--- config.mk ---
export PLATFORM = asap7
export DESIGN_NAME = serial_alu_ctrl_flat
export DESIGN_NICKNAME = d
export VERILOG_FILES = /design/src/rtl/alu_pkg.sv /design/src/rtl/serial_alu_ctrl_if.sv /design/src/rtl/ALU_bitSlice.sv /design/src/rtl/serial_alu_ctrl.sv /design/src/flat_wrapper.sv
export SDC_FILE = /design/constraint.sdc
export NUM_CORES = 1
export LEC_CHECK = 0
export ABC_AREA = 1
export BUFFER_PORTS_ARGS = -buffer_cell BUFx2_ASAP7_75t_R
export CORE_ASPECT_RATIO = 0.7
export CORE_UTILIZATION = 40
export CORNER = TC
export DETAILED_ROUTE_END_ITERATION = 6
export HOLD_SLACK_MARGIN = 8.0
export PLACE_DENSITY_LB_ADDON = 0.05
export SLEW_MARGIN = 20
export SYNTH_ARGS = -nofsm -noshare
export SYNTH_HDL_FRONTEND = slang
export SYNTH_HIERARCHICAL = 1
export SYNTH_MINIMUM_KEEP_SIZE = 0
export SYNTH_SLANG_ARGS = --single-unit
export TNS_END_PERCENT = 5
--- constraint.sdc ---
# times in ps, capacitances in fF
create_clock -name clk -period 469 [get_ports clk]
set_input_delay 23.45 -clock clk [delete_from_list [all_inputs] [get_ports clk]]
set_output_delay 23.45 -clock clk [all_outputs]
set_load 2 [all_outputs]
--- src/rtl/alu_pkg.sv ---
// Shared ALU opcodes, slice selects and sequencer state type.
// Imported by the serial sequencer and the one-bit slice.
package alu_pkg;

  localparam logic [2:0] OP_AND = 3'b000;
  localparam logic [2:0] OP_OR  = 3'b001;
  localparam logic [2:0] OP_ADD = 3'b010;
  localparam logic [2:0] OP_SUB = 3'b011;
  localparam logic [2:0] OP_SLT = 3'b100;

  localparam logic [2:0] SEL_AND  = 3'b000;
  localparam logic [2:0] SEL_OR   = 3'b001;
  localparam logic [2:0] SEL_ADD  = 3'b010;
  localparam logic [2:0] SEL_SUB  = 3'b011;
  localparam logic [2:0] SEL_NONE = 3'b111;

  typedef enum logic [1:0] {
    IDLE,
    SHIFT,
    DONE
  } state_t;

  function automatic logic [2:0] op2sel(
    input logic [2:0] op
  );
    logic [2:0] s;
    s = SEL_NONE;
    unique case (1'b1)
      op == OP_AND: s = SEL_AND;
      op == OP_OR:  s = SEL_OR;
      op == OP_ADD: s = SEL_ADD;
      op == OP_SUB: s = SEL_SUB;
      op == OP_SLT: s = SEL_SUB;
      default:      s = SEL_NONE;
    endcase
    return s;
  endfunction

  // SUB and SLT both compute a + ~b + 1
  function automatic logic op_inv(
    input logic [2:0] op
  );
    return (op == OP_SUB) || (op == OP_SLT);
  endfunction

endpackage

--- src/rtl/serial_alu_ctrl_if.sv ---
// Start/done bus of the serial ALU: request, operands, result, flags.
// master = requester (drives start/op/a/b), slave = serial_alu_ctrl.
interface serial_alu_ctrl_if #(
  parameter int WIDTH = 32
);
  logic             start;
  logic [2:0]       op;
  logic [WIDTH-1:0] a;
  logic [WIDTH-1:0] b;
  logic             busy;
  logic             done;
  logic [WIDTH-1:0] result;
  logic             carry_out;
  logic             overflow;
  logic             zero;

  modport master (
    output start, op, a, b,
    input  busy, done, result,
    input  carry_out, overflow, zero
  );

  modport slave (
    input  start, op, a, b,
    output busy, done, result,
    output carry_out, overflow, zero
  );
endinterface

--- src/rtl/ALU_bitSlice.sv ---
// One-bit ALU slice: AND / OR / full-add, zero for other selects.
// Ports: A, B, Cin, sel[2:0] in; out, Cout out.
module ALU_bitSlice
  import alu_pkg::*;
(
  input  logic       A,
  input  logic       B,
  input  logic       Cin,
  input  logic [2:0] sel,
  output logic       out,
  output logic       Cout
);

  always_comb begin
    out  = 1'b0;
    Cout = 1'b0;
    unique case (1'b1)
      sel == SEL_AND: out = A & B;
      sel == SEL_OR:  out = A | B;
      (sel == SEL_ADD) || (sel == SEL_SUB): begin
        out  = A ^ B ^ Cin;
        Cout = (A & B) | (Cin & (A ^ B));
      end
      default: ;
    endcase
  end

endmodule

--- src/rtl/serial_alu_ctrl.sv ---
// Bit-serial ALU sequencer: one slice, WIDTH cycles LSB first.
// Ports: clk, rst_n, bus (slave: start/op/a/b -> busy/done/result/flags).
module serial_alu_ctrl
  import alu_pkg::*;
#(
  parameter int WIDTH = 32
) (
  input logic              clk,
  input logic              rst_n,
  serial_alu_ctrl_if.slave bus
);

  localparam int CNT_W = $clog2(WIDTH);

  state_t             r_state;
  state_t             w_next;
  logic [CNT_W-1:0]   r_cnt;
  logic [WIDTH-1:0]   r_a;
  logic [WIDTH-1:0]   r_b;
  logic [WIDTH-1:0]   r_res;
  logic [2:0]         r_op;
  logic               r_carry;
  logic [WIDTH-1:0]   r_result;
  logic               r_cout;
  logic               r_ovf;
  logic               r_zero;

  logic               w_last;
  logic               w_inv;
  logic               w_arith;
  logic [2:0]         w_sel;
  logic               w_sb;
  logic               w_out;
  logic               w_cout;
  logic               w_ovf;
  logic [WIDTH-1:0]   w_res_nxt;
  logic [WIDTH-1:0]   w_fin_res;
  logic               w_fin_c;
  logic               w_fin_v;

  assign w_last  = r_cnt == CNT_W'(WIDTH - 1);
  assign w_inv   = op_inv(r_op);
  assign w_sel   = op2sel(r_op);
  assign w_arith = (r_op == OP_ADD) ||
                   (r_op == OP_SUB) ||
                   (r_op == OP_SLT);
  assign w_sb    = r_b[0] ^ w_inv;

  ALU_bitSlice u_slice (
    .A    (r_a[0]),
    .B    (w_sb),
    .Cin  (r_carry),
    .sel  (w_sel),
    .out  (w_out),
    .Cout (w_cout)
  );

  assign w_res_nxt = {w_out, r_res[WIDTH-1:1]};
  // carry into MSB xor carry out of MSB
  assign w_ovf     = r_carry ^ w_cout;

  always_comb begin
    w_fin_res = w_res_nxt;
    w_fin_c   = 1'b0;
    w_fin_v   = 1'b0;
    unique case (1'b1)
      (r_op == OP_ADD) || (r_op == OP_SUB): begin
        w_fin_c = w_cout;
        w_fin_v = w_ovf;
      end
      r_op == OP_SLT: begin
        // sign of true difference = sum_msb ^ overflow
        w_fin_res = {{(WIDTH-1){1'b0}}, w_out ^ w_ovf};
      end
      default: ;
    endcase
  end

  always_ff @(posedge clk or negedge rst_n) begin
    if (!rst_n) r_state <= IDLE;
    else        r_state <= w_next;
  end

  always_comb begin
    w_next = r_state;
    unique case (r_state)
      IDLE:    if (bus.start) w_next = SHIFT;
      SHIFT:   if (w_last)    w_next = DONE;
      DONE:    w_next = IDLE;
      default: w_next = IDLE;
    endcase
  end

  always_ff @(posedge clk or negedge rst_n) begin
    if (!rst_n) begin
      r_cnt    <= '0;
      r_a      <= '0;
      r_b      <= '0;
      r_res    <= '0;
      r_op     <= OP_AND;
      r_carry  <= 1'b0;
      r_result <= '0;
      r_cout   <= 1'b0;
      r_ovf    <= 1'b0;
      r_zero   <= 1'b0;
    end else begin
      unique case (r_state)
        IDLE: begin
          if (bus.start) begin
            r_a     <= bus.a;
            r_b     <= bus.b;
            r_op    <= bus.op;
            r_cnt   <= '0;
            r_res   <= '0;
            r_carry <= op_inv(bus.op);
          end
        end
        SHIFT: begin
          r_a     <= r_a >> 1;
          r_b     <= r_b >> 1;
          r_res   <= w_res_nxt;
          r_carry <= w_arith ? w_cout : 1'b0;
          r_cnt   <= r_cnt + 1'b1;
          if (w_last) begin
            r_result <= w_fin_res;
            r_cout   <= w_fin_c;
            r_ovf    <= w_fin_v;
            r_zero   <= w_fin_res == '0;
          end
        end
        default: ;
      endcase
    end
  end

  assign bus.busy      = r_state != IDLE;
  assign bus.done      = r_state == DONE;
  assign bus.result    = r_result;
  assign bus.carry_out = r_cout;
  assign bus.overflow  = r_ovf;
  assign bus.zero      = r_zero;

endmodule

--- src/flat_wrapper.sv ---
// flat-port wrapper written by rule: the top's interface ports become plain ports
module serial_alu_ctrl_flat import alu_pkg::*;
#(
  parameter int WIDTH = 32
)
  (clk, rst_n, bus_start, bus_op, bus_a, bus_b, bus_busy, bus_done, bus_result, bus_carry_out, bus_overflow, bus_zero);
  serial_alu_ctrl_if #(.WIDTH(WIDTH)) bus_i ();
  input logic clk;
  input logic rst_n;
  input wire logic [$bits(bus_i.start)-1:0] bus_start;
  input wire logic [$bits(bus_i.op)-1:0] bus_op;
  input wire logic [$bits(bus_i.a)-1:0] bus_a;
  input wire logic [$bits(bus_i.b)-1:0] bus_b;
  output wire logic [$bits(bus_i.busy)-1:0] bus_busy;
  output wire logic [$bits(bus_i.done)-1:0] bus_done;
  output wire logic [$bits(bus_i.result)-1:0] bus_result;
  output wire logic [$bits(bus_i.carry_out)-1:0] bus_carry_out;
  output wire logic [$bits(bus_i.overflow)-1:0] bus_overflow;
  output wire logic [$bits(bus_i.zero)-1:0] bus_zero;
  assign bus_i.start = bus_start;
  assign bus_i.op = bus_op;
  assign bus_i.a = bus_a;
  assign bus_i.b = bus_b;
  assign bus_busy = bus_i.busy;
  assign bus_done = bus_i.done;
  assign bus_result = bus_i.result;
  assign bus_carry_out = bus_i.carry_out;
  assign bus_overflow = bus_i.overflow;
  assign bus_zero = bus_i.zero;
  serial_alu_ctrl #(.WIDTH(WIDTH)) u_core (.clk(clk), .rst_n(rst_n), .bus(bus_i));
endmodule
==> results.sh, run 1 <==
export IMPL_hpwl_mm=1.32
export IMPL_clock_latency_ps=85
export IMPL_cp_startpoint="u_core/r_op[1]"
export IMPL_wl_m2_um=926
export IMPL_firstDrtPassIters=4
export IMPL_num_antenna_cells=0
export IMPL_p_per_area_nw_per_um2=13500
export IMPL_grt_max_degree=82
export IMPL_syn_area_um2=105
export IMPL_gr_total_overflow=0
export IMPL_rsz0062_at_grt="no"
export IMPL_routabilityCongestion=0.517
export IMPL_seq_area_frac_synth=0.508
export IMPL_synthTopCellsByArea="DFFASRHQNx1 51%, AO21x1 14%, NOR2x1 13%"
export IMPL_ant_nets=0
export IMPL_htree_levels=4
export IMPL_clkSinkCount=141
export IMPL_hp_class="in2reg"
export IMPL_finalPower_w=0.00182
export IMPL_clock_root_buffer="BUFx4"
export IMPL_critPathKind="reg2reg"
export IMPL_path_clk_slew_ps=16
export IMPL_placedInstanceArea_um2=119
export IMPL_nNetsFinal=1198
export IMPL_drcViolationCount=0
export IMPL_postCtsSetupRepairBufs=0
export IMPL_final_cell_area_um2=135
export IMPL_status="finished clean"
export IMPL_synth_seq_cells=141
export IMPL_finalWirelength_mm=2.07
export IMPL_fin_skew_ps=5.48
export IMPL_fin_hold_ws_ps=11.7
export IMPL_clockBufferDepth=2
export IMPL_end_kind="flop"
export IMPL_critPathArrivalTime_ps=468
export IMPL_dieArea_um2=333
export IMPL_timing_final_crit_share=0.861
export IMPL_synth_area_per_cell_um2=0.141
export IMPL_m3_length_um=915
export IMPL_grt_use_total=0.0779
export IMPL_wl_m4_um=145
export IMPL_drv_slew=0
export IMPL_layout_min_cycle_time_ps=404
export IMPL_chipWidth_um=21.4
export IMPL_crit_path_max_fanout=4
export IMPL_fp_row_count=49
export IMPL_tns_ps=0
export IMPL_tightest_slew_ps=262
export IMPL_coreArea_um2=256
export IMPL_grt_pass1_vias=7237
export IMPL_grt_pass1_wl_mm=3.40
export IMPL_synth_cells=747
export IMPL_yosysUniqueCellTypes=31
export IMPL_via_count=7799
export IMPL_r2r_start="u_core/r_op[1]"
export IMPL_layout_commonest_cell="BUFx2"
export IMPL_critical_path_cell_chain="NAND2x2 > NOR2x2 > AO21x1 > XNOR2x2 > INVx1 > FAx1 > OAI21x1 > AOI21x1 > XOR2x2 > AOI21x1 > NOR2x1 > NAND2x1 > OAI21x1"
export IMPL_max_freq_ghz=2.47
export IMPL_vdd_drop_max_v=0.00397
export IMPL_tritoncts="done"
export IMPL_critPathRequiredTime_ps=533
export IMPL_hold_violations=0
export IMPL_final_cell_mix="255 x BUFx2, 172 x AO21x1, 157 x NOR2x1, 141 x DFFASRHQNx1, 141 x TIEHIx1"
export IMPL_slew_headroom=0.180
export IMPL_cp_start_kind="flop"
export IMPL_synthDominantCellAreaShare=0.508
export IMPL_max_stage_delay_ps=83
export IMPL_yosys_warnings=34
export IMPL_post_drt_wl_per_cell_um=1.67
export IMPL_drt_first_iter_violations=206
export IMPL_ios=107
export IMPL_synth_top_area_cell="DFFASRHQNx1"
export IMPL_finalSetupViolCount=0
export IMPL_port_buffers=106
export IMPL_critical_path_slowest_cell="DFFASRHQNx1"
export IMPL_area_growth_syn_to_layout_pct=28.2
export IMPL_dieHeight_um=15.6
export IMPL_leakagePower_nw=94.1
export IMPL_routed_via_density=6.30
export IMPL_max_cap_violations=0
export IMPL_hp_start="bus_b[0]"
export IMPL_layout_drive_gt1_share=0.303
export IMPL_start_util=0.412
export IMPL_cts_made_buffers=17
## state kept, by name, indices dropped and copies added, names as in the netlist
| register | count |
|---|---|
| u_core/r_b | 32 |
| u_core/r_op | 3 |
| u_core/r_state | 2 |
| u_core/r_cnt | 5 |
| u_core/bus.carry_out | 1 |
| u_core/bus.zero | 1 |
| u_core/bus.overflow | 1 |
| u_core/r_carry | 1 |
| u_core/r_res | 31 |
| u_core/bus.result | 32 |
| u_core/r_a | 32 |
## cell type report
class	instances	area, um^2
Timing Repair Buffer	270	20.3
Fill cell	1462	121
Sequential cell	141	53.5
Tie cell	141	6.17
Inverter	110	4.93
Clock inverter	11	0.991
Multi-Input combinational cell	446	42.2
Clock buffer	21	4.13
Tap cell	98	2.86
## metal layers
layer / GRT usage / up-vias / share of wire
M1: - / 3043 / -
M6: 0 / 0 / 0
M2: 0.193 / 4322 / 0.45
M3: 0.142 / 350 / 0.44
M4: 0.0249 / 84 / 0.070
M5: 0.0250 / 0 / 0.037
M7: 0 / - / 0
## power by group
group | internal, W | switching [W]
clock network | 0.000192 | 0.000153
registers | 0.000512 | 0.000106
logic | 0.000418 | 0.000436
## worst paths after layout
kind,slack [ps],cells after the start,endpoint
hold / removal,12,6,u_core/r_b[0]
hold reg to reg,66,1,u_core/r_b[0]
setup reg to reg,65,13,u_core/bus.zero
min in group asynchronous,19,6,u_core/r_b[5]
max in group asynchronous,359,6,u_core/r_a[2]
setup / recovery,65,13,u_core/bus.zero
## timing repair
item	4_1_cts	5_1_grt
hold endpoints to repair	129	12
endpoints found under the setup margin	0	0
hold buffers	143	8
## worst max-delay path, delay by kind of cell, from the launching register on
kind | cells | cell delay, ps
buffers and inverters | 1 | 17
adders and majority gates | 1 | 50
xor gates and xnor gates | 2 | 71
and+or+nand+nor | 4 | 68
AOI/OAI and AO/OA | 5 | 92
DFF | 1 | 83
## Yosys cell counts, drive strengths merged
cell type,n
AND2,9
AND3,4
AO21,173
AO22,2
AO32,36
AOI21,4
AOI22,1
BUF,49
DFFASRHQN,141
FA,1
INV,110
NAND2,18
NAND3,3
NOR2,161
OA21,19
OAI21,6
OAI22,6
TIEHI,1
XNOR2,1
XOR2,2
## through the flow
step	utilization	setup WS (ps)	instances
3_3_place_gp	0.464	70.2	1055
2_1_floorplan	-	33.6	887
4_1_cts	0.526	62.1	1230
3_5_place_dp	0.464	64.1	1055
5_1_grt	0.528	45.1	1238
6_report	0.528	65.0	1238
## logic make-up after synthesis
group / share of synthesized area
AO/OA/AOI/OAI: 0.225
XOR/XNOR: 0.00457
adder cells (fa/ha/maj): 0.00194
buffers and inverters: 0.0913
flip-flops: 0.508
other: 0.000415
AND/OR/NAND/NOR: 0.169
Note: power is estimated with default switching activity, not from simulation.
==> run 2: changes to the inputs <==
--- a/config.mk
+++ b/config.mk
@@ -7,12 +7,11 @@
 export LEC_CHECK = 0
 export ABC_AREA = 1
 export BUFFER_PORTS_ARGS = -buffer_cell BUFx2_ASAP7_75t_R
-export CORE_ASPECT_RATIO = 0.7
 export CORE_UTILIZATION = 40
 export CORNER = TC
 export DETAILED_ROUTE_END_ITERATION = 6
 export HOLD_SLACK_MARGIN = 8.0
-export PLACE_DENSITY_LB_ADDON = 0.05
+export PLACE_DENSITY = 0.58
 export SLEW_MARGIN = 20
 export SYNTH_ARGS = -nofsm -noshare
 export SYNTH_HDL_FRONTEND = slang
==> run 2 against run 1 <==
Critical path depth stayed put. Combinational power is 0.9% lower. First-iteration DRC count is 5.8% higher. Cell area hardly changed. Total power is 1.5% lower. Worst hold slack worse by 1.1 ps. Clock-buffer cell count is 1 lower. Clock power is 6.1% lower. Setup slack worse by 0.95 ps. Die area is 0.31% lower. Critical path type unchanged.
==> results.sh, run 2 (same netlist as run 1, synthesis figures left out) <==
export IMPL_status="finished clean"
export IMPL_critical_path_cell_chain="NAND2x2 > NOR2x2 > AO21x1 > XNOR2x2 > INVx1 > FAx1 > OAI21x1 > AOI21x1 > XOR2x2 > AOI21x1 > NOR2x1 > NAND2x1 > OAI21x1"
export IMPL_coreArea_um2=257
export IMPL_cp_top_family="compound AO/OA/AOI/OAI gates"
export IMPL_final_cell_area_um2=135
export IMPL_layout_drive_gt1_share=0.300
export IMPL_p_sw_w=0.000688
export IMPL_max_freq_ghz=2.47
export IMPL_routed_via_density=6.08
export IMPL_placedInstanceArea_um2=119
export IMPL_finalWirelength_mm=1.94
export IMPL_clkPwrFrac=0.181
export IMPL_m3_length_um=926
export IMPL_ant_nets=0
export IMPL_hpwl_mm=1.25
export IMPL_max_cap_violations=0
export IMPL_crit_path_max_fanout=4
export IMPL_firstDrtPassIters=3
export IMPL_rsz0062_at_grt="no"
export IMPL_layout_min_cycle_time_ps=405
export IMPL_wl_m2_um=790
export IMPL_ios=107
export IMPL_cp_start_kind="flop"
export IMPL_cts_hold_buffers=138
export IMPL_p_per_area_nw_per_um2=13300
export IMPL_end_kind="flop"
export IMPL_drcViolationCount=0
export IMPL_seqPwrFrac=0.346
export IMPL_path_clk_slew_ps=16
export IMPL_tightest_slew_ps=241
export IMPL_timing_final_crit_share=0.864
export IMPL_post_drt_wl_per_cell_um=1.55
export IMPL_num_antenna_cells=0
export IMPL_hold_violations=0
export IMPL_finalPower_w=0.00179
export IMPL_area_growth_syn_to_layout_pct=28.1
export IMPL_p_comb_frac=0.473
export IMPL_critical_path_slowest_cell="DFFASRHQNx1"
export IMPL_leakagePower_nw=93.0
export IMPL_dieHeight_um=18.2
export IMPL_chipWidth_um=18.2
export IMPL_tritoncts="done"
export IMPL_gr_total_overflow=0
export IMPL_postCtsSetupRepairBufs=0
export IMPL_setup_slack_ps=64.0
export IMPL_nNetsFinal=1194
export IMPL_clock_latency_ps=83
export IMPL_grt_pass1_vias=7152
export IMPL_finalSetupViolCount=0
export IMPL_wl_m4_um=163
export IMPL_tns_ps=0
export IMPL_final_cell_mix="254 x BUFx2, 172 x AO21x1, 157 x NOR2x1, 141 x DFFASRHQNx1, 141 x TIEHIx1"
export IMPL_clockBufferDepth=2
export IMPL_routabilityCongestion=0.522
export IMPL_drt_first_iter_violations=218
export IMPL_critPathKind="reg2reg"
export IMPL_start_util=0.409
export IMPL_htree_levels=4
export IMPL_p_int_w=0.00110
export IMPL_grt_pass1_wl_mm=3.22
export IMPL_grt_max_degree=70
export IMPL_grt_use_total=0.0741
export IMPL_drv_slew=0
export IMPL_critPathRequiredTime_ps=532
export IMPL_slew_headroom=0.246
export IMPL_clock_root_buffer="BUFx4"
export IMPL_port_buffers=106
export IMPL_layout_commonest_cell="BUFx2"
export IMPL_fin_skew_ps=5.30
export IMPL_path_buf_inv=1
export IMPL_hp_class="in2reg"
export IMPL_p_sw_frac=0.384
export IMPL_via_count=7622
export IMPL_dieArea_um2=332
export IMPL_utilization=0.524
export IMPL_cts_made_buffers=17
export IMPL_vdd_drop_max_v=0.00417
export IMPL_dp_slack_ps=66.0
export IMPL_clkSinkCount=141
export IMPL_max_stage_delay_ps=80
export IMPL_fp_row_count=59
export IMPL_critPathArrivalTime_ps=468
==> run 2: cell type report <==
class,instances,area [um^2]
Fill cell,1461,122
Sequential cell,141,53.5
Multi-Input combinational cell,446,42.2
Timing Repair Buffer,266,19.9
Tie cell,141,6.17
Inverter,110,4.93
Clock buffer,20,3.72
Tap cell,118,3.44
Clock inverter,12,1.08
==> run 2: stage by stage <==
| step | instances | hold slack (ps) |
|---|---|---|
| after CTS | 1244 | 8.04 |
| after floorplan | 887 | 2.29 |
| after detailed placement | 1074 | 49.5 |
| after global routing | 1254 | 8.70 |
| after global placement | 1074 | 49.2 |
| final | 1254 | 10.6 |
==> run 2: power groups by stage <==
stage,clock network (W),logic [W],registers [W]
after CTS,0.000329,0.000848,0.000620
after detailed placement,0,0.000823,0.000625
after floorplan,0,0.000758,0.000615
final,0.000325,0.000846,0.000619
after global placement,0,0.000818,0.000626
after global routing,0.000342,0.000895,0.000629
==> run 2: worst paths after layout <==
check	startpoint	end	slack, ps	cells after the start
setup / recovery	u_core/r_op[0]	u_core/bus.zero	64	13
hold / removal	bus_start	u_core/r_state[0]	11	4
setup reg to reg	u_core/r_op[0]	u_core/bus.zero	64	13
hold reg to reg	u_core/r_b[0]	u_core/r_b[0]	64	1
max in group asynchronous	rst_n	u_core/r_res[11]	364	6
min in group asynchronous	rst_n	u_core/r_a[16]	24	6
==> run 2: routing by layer <==
layer | vias up | track usage | part of all wire
M6 | 0 | 0 | 0
M4 | 60 | 0.0276 | 0.084
M3 | 331 | 0.143 | 0.48
M5 | 0 | 0.0216 | 0.032
M7 | - | 0 | 0
M1 | 3035 | - | -
M2 | 4196 | 0.174 | 0.41
==> run 2: tightest hold or removal path: cells and delay by family <==
family	cells	cell delay [ps]
simple gates	1	30
buf+inv	2	26
compound gates	1	26
==> run 3: changes to the inputs <==
--- a/config.mk
+++ b/config.mk
@@ -7,15 +7,14 @@
 export LEC_CHECK = 0
 export ABC_AREA = 1
 export BUFFER_PORTS_ARGS = -buffer_cell BUFx2_ASAP7_75t_R
+export CORE_MARGIN = 1.5
 export CORE_UTILIZATION = 40
 export CORNER = TC
 export DETAILED_ROUTE_END_ITERATION = 6
 export HOLD_SLACK_MARGIN = 8.0
-export PLACE_DENSITY = 0.58
+export PLACE_DENSITY = 0.59
 export SLEW_MARGIN = 20
 export SYNTH_ARGS = -nofsm -noshare
 export SYNTH_HDL_FRONTEND = slang
-export SYNTH_HIERARCHICAL = 1
-export SYNTH_MINIMUM_KEEP_SIZE = 0
 export SYNTH_SLANG_ARGS = --single-unit
 export TNS_END_PERCENT = 5
==> run 3 against run 2 <==
The run now ends with max-slew violations unresolved. Sequential share of layout area increased by 0.58 points. Via count down 0.56%. Global-route usage down 0.49 points. Non-clock buffer count shrank 6. Utilization is 0.41 points lower. Worst hold slack improved by 1.1 ps. Critical path type unchanged. Clock-buffer cell count is 1 higher. Combinational power fell by 24%. Total power fell by 16%. Flip-flop and latch count stayed put. Cell area is 1.4% lower. Final cell count decreased by 2.3%.
==> results.sh, run 3 <==
export IMPL_status="finished with violations"
export IMPL_violations="max-slew violations"
export IMPL_tritoncts="done"
export IMPL_p_comb_frac=0.428
export IMPL_synth_commonest_cells="170 x AO21x1, 141 x DFFASRHQNx1, 116 x INVx1"
export IMPL_p_sw_w=0.000548
export IMPL_r2r_start="u_core.r_op[0]"
export IMPL_synth_top_area_cell="DFFASRHQNx1"
export IMPL_routabilityCongestion=0.524
export IMPL_layout_drive_gt1_share=0.313
export IMPL_cp_start_kind="flop"
export IMPL_syn_area_um2=103
export IMPL_num_antenna_cells=0
export IMPL_rr_worst_depth=11
export IMPL_timing_final_crit_share=0.823
export IMPL_seq_area_frac_synth=0.517
export IMPL_grt_max_degree=142
export IMPL_p_per_area_nw_per_um2=11300
export IMPL_clkSinkCount=141
export IMPL_cts_resized=0
export IMPL_critPathRequiredTime_ps=533
export IMPL_grt_pass1_wl_mm=3.39
export IMPL_synthDominantCellAreaShare=0.517
export IMPL_htree_levels=4
export IMPL_finalSetupViolCount=0
export IMPL_routed_via_density=6.19
export IMPL_setup_slack_ps=82.9
export IMPL_start_util=0.405
export IMPL_seqPwrFrac=0.349
export IMPL_port_buffers=106
export IMPL_synth_ff_type="DFFASRHQNx1"
export IMPL_synthTopCellsByArea="DFFASRHQNx1 52%, AO21x1 14%, NOR2x1 6.8%"
export IMPL_layout_min_cycle_time_ps=386
export IMPL_wl_m2_um=832
export IMPL_dp_slack_ps=88.4
export IMPL_slew_headroom=-0.261
export IMPL_max_freq_ghz=2.59
export IMPL_hp_start="bus_b[31]"
export IMPL_area_growth_syn_to_layout_pct=28.5
export IMPL_post_drt_wl_per_cell_um=1.67
export IMPL_via_count=7579
export IMPL_tns_ps=0
export IMPL_hold_violations=0
export IMPL_hpwl_mm=1.29
export IMPL_fin_skew_ps=5.43
export IMPL_dieHeight_um=19.1
export IMPL_gr_total_overflow=0
export IMPL_critPathKind="reg2reg"
export IMPL_clock_root_buffer="BUFx4"
export IMPL_drcViolationCount=0
export IMPL_synth_cells=727
export IMPL_synth_area_per_cell_um2=0.142
export IMPL_firstDrtPassIters=3
export IMPL_ant_nets=0
export IMPL_finalWirelength_mm=2.04
export IMPL_layout_commonest_cell="BUFx2"
export IMPL_critPathArrivalTime_ps=450
export IMPL_final_cell_mix="250 x BUFx2, 169 x AO21x1, 141 x DFFASRHQNx1, 141 x TIEHIx1, 116 x INVx1"
export IMPL_r2r_setup_slack_ps=83
export IMPL_yosysUniqueCellTypes=37
export IMPL_p_int_w=0.000953
export IMPL_drt_first_iter_violations=207
export IMPL_r2r_end="u_core.bus.result[31]"
export IMPL_p_sw_frac=0.365
export IMPL_rsz0062_at_grt="no"
export IMPL_postCtsSetupRepairBufs=0
export IMPL_synth_async_sr_flop_share=1.00
export IMPL_nNetsFinal=1165
export IMPL_coreArea_um2=255
export IMPL_clock_latency_ps=84
export IMPL_max_cap_violations=0
export IMPL_grt_pass1_vias=7248
export IMPL_cts_made_buffers=17
export IMPL_drv_slew=81
export IMPL_nFillCells=1434
export IMPL_vdd_drop_max_v=0.00366
export IMPL_grt_use_total=0.0692
export IMPL_synth_seq_cells=141
export IMPL_fp_row_count=59
export IMPL_yosys_warnings=1
export IMPL_leakagePower_nw=93.1
export IMPL_wl_m4_um=172
export IMPL_clkPwrFrac=0.223
export IMPL_worstHoldEndpoint="u_core.r_b[31]"
export IMPL_m3_length_um=979
export IMPL_tightest_slew_ps=403
export IMPL_whs_path_depth=5
export IMPL_crit_path_max_fanout=7
export IMPL_chipWidth_um=19.1
export IMPL_ios=107
export IMPL_dieArea_um2=364
export IMPL_synth_most_common_cell="AO21x1"
export IMPL_path_clk_slew_ps=16
export IMPL_end_kind="flop"
export IMPL_clockBufferDepth=2
export IMPL_hp_class="in2reg"
## run 3: changes by cell type in the layout (fill, tap and decap cells not counted), moves of 5 or more
cell and change:
AND2x2 -5, AND3x1 +25, AOI21x1 +6, INVx1 +11
NAND2x1 -5, NOR2x1 -77, OA21x2 +10, OAI22x1 -5
## run 3: final cells by class
class / instances / area (um^2) / area share
tap: 118 / 3.44 / 0.0259
timing repair buffer: 260 / 19.5 / 0.147
multi-input combinational: 411 / 40.0 / 0.301
tie: 141 / 6.17 / 0.0464
inverter: 122 / 5.48 / 0.0412
clock inverter: 11 / 1.02 / 0.00768
clock buffer: 21 / 3.92 / 0.0295
sequential: 141 / 53.5 / 0.402
## run 3: kinds of logic (layout without fill, tap and decap cells)
logic type / after synthesis / in the layout / synth area share
AO/OA/AOI/OAI: 260 / 260 / 0.242
buffers and inverters: 174 / 414 / 0.0967
AND/OR/NAND/NOR: 148 / 148 / 0.139
flip-flops: 141 / 141 / 0.517
XOR/XNOR: 2 / 2 / 0.00310
adder cells (fa/ha/maj): 1 / 1 / 0.00197
other: 1 / 141 / 0.000423
## run 3: power groups by stage
stage	logic (W)	clock network, W	registers (W)
finish	0.000643	0.000334	0.000524
global route	0.000681	0.000350	0.000530
CTS	0.000645	0.000339	0.000524
detailed placement	0.000620	0	0.000530
global placement	0.000617	0	0.000529
floorplan	0.000585	0	0.000514
## run 3: worst max-delay path, stage by stage, from the launching register on
cell and delay (ps):
DFFASRHQNx1 97, NOR2x1 29, NAND2x1 24, AOI21x1 23
NOR2x1 20, FAx1 56, AOI21x1 27, AOI21x1 26
NAND2x2 20, NAND2x2 13, NOR2x1 12, AO21x2 18
## run 3: timing repair
action	in CTS	in global routing
setup endpoints to repair	0	0
hold buffers	134	9
endpoints found under the hold margin	209	10
## run 3: how the worst max path moves through the flow
stage	to	depth (start not counted)	start
after CTS	u_core.bus.result[31]	11	u_core.r_op[0]
final	u_core.bus.result[31]	11	u_core.r_op[0]
after global routing	u_core.bus.zero	12	u_core.r_op[0]
after floorplan	u_core.bus.zero	14	u_core.r_op[0]
after global placement	u_core.bus.result[0]	12	u_core.r_op[0]
after detailed placement	u_core.bus.result[0]	12	u_core.r_op[0]
## run 3: metrics by stage
stage	hold WS [ps]	cells	instance area, um^2	util	total power [W]
6_report	11.7	1225	133	0.520	0.00150
2_1_floorplan	2.29	867	110	-	0.00110
3_3_place_gp	49.1	1050	118	0.460	0.00115
4_1_cts	8.18	1216	132	0.518	0.00151
3_5_place_dp	49.4	1050	118	0.460	0.00115
5_1_grt	8.19	1225	133	0.520	0.00156
## run 3: per-layer routing
metal  GRT usage  share of wire  vias to the layer above
M7             0              0                        -
M6             0              0                        0
M5        0.0172          0.028                        0
M4        0.0259          0.084                       61
M3         0.136           0.48                      342
M2         0.160           0.41                     4184
M1             -              -                     2992
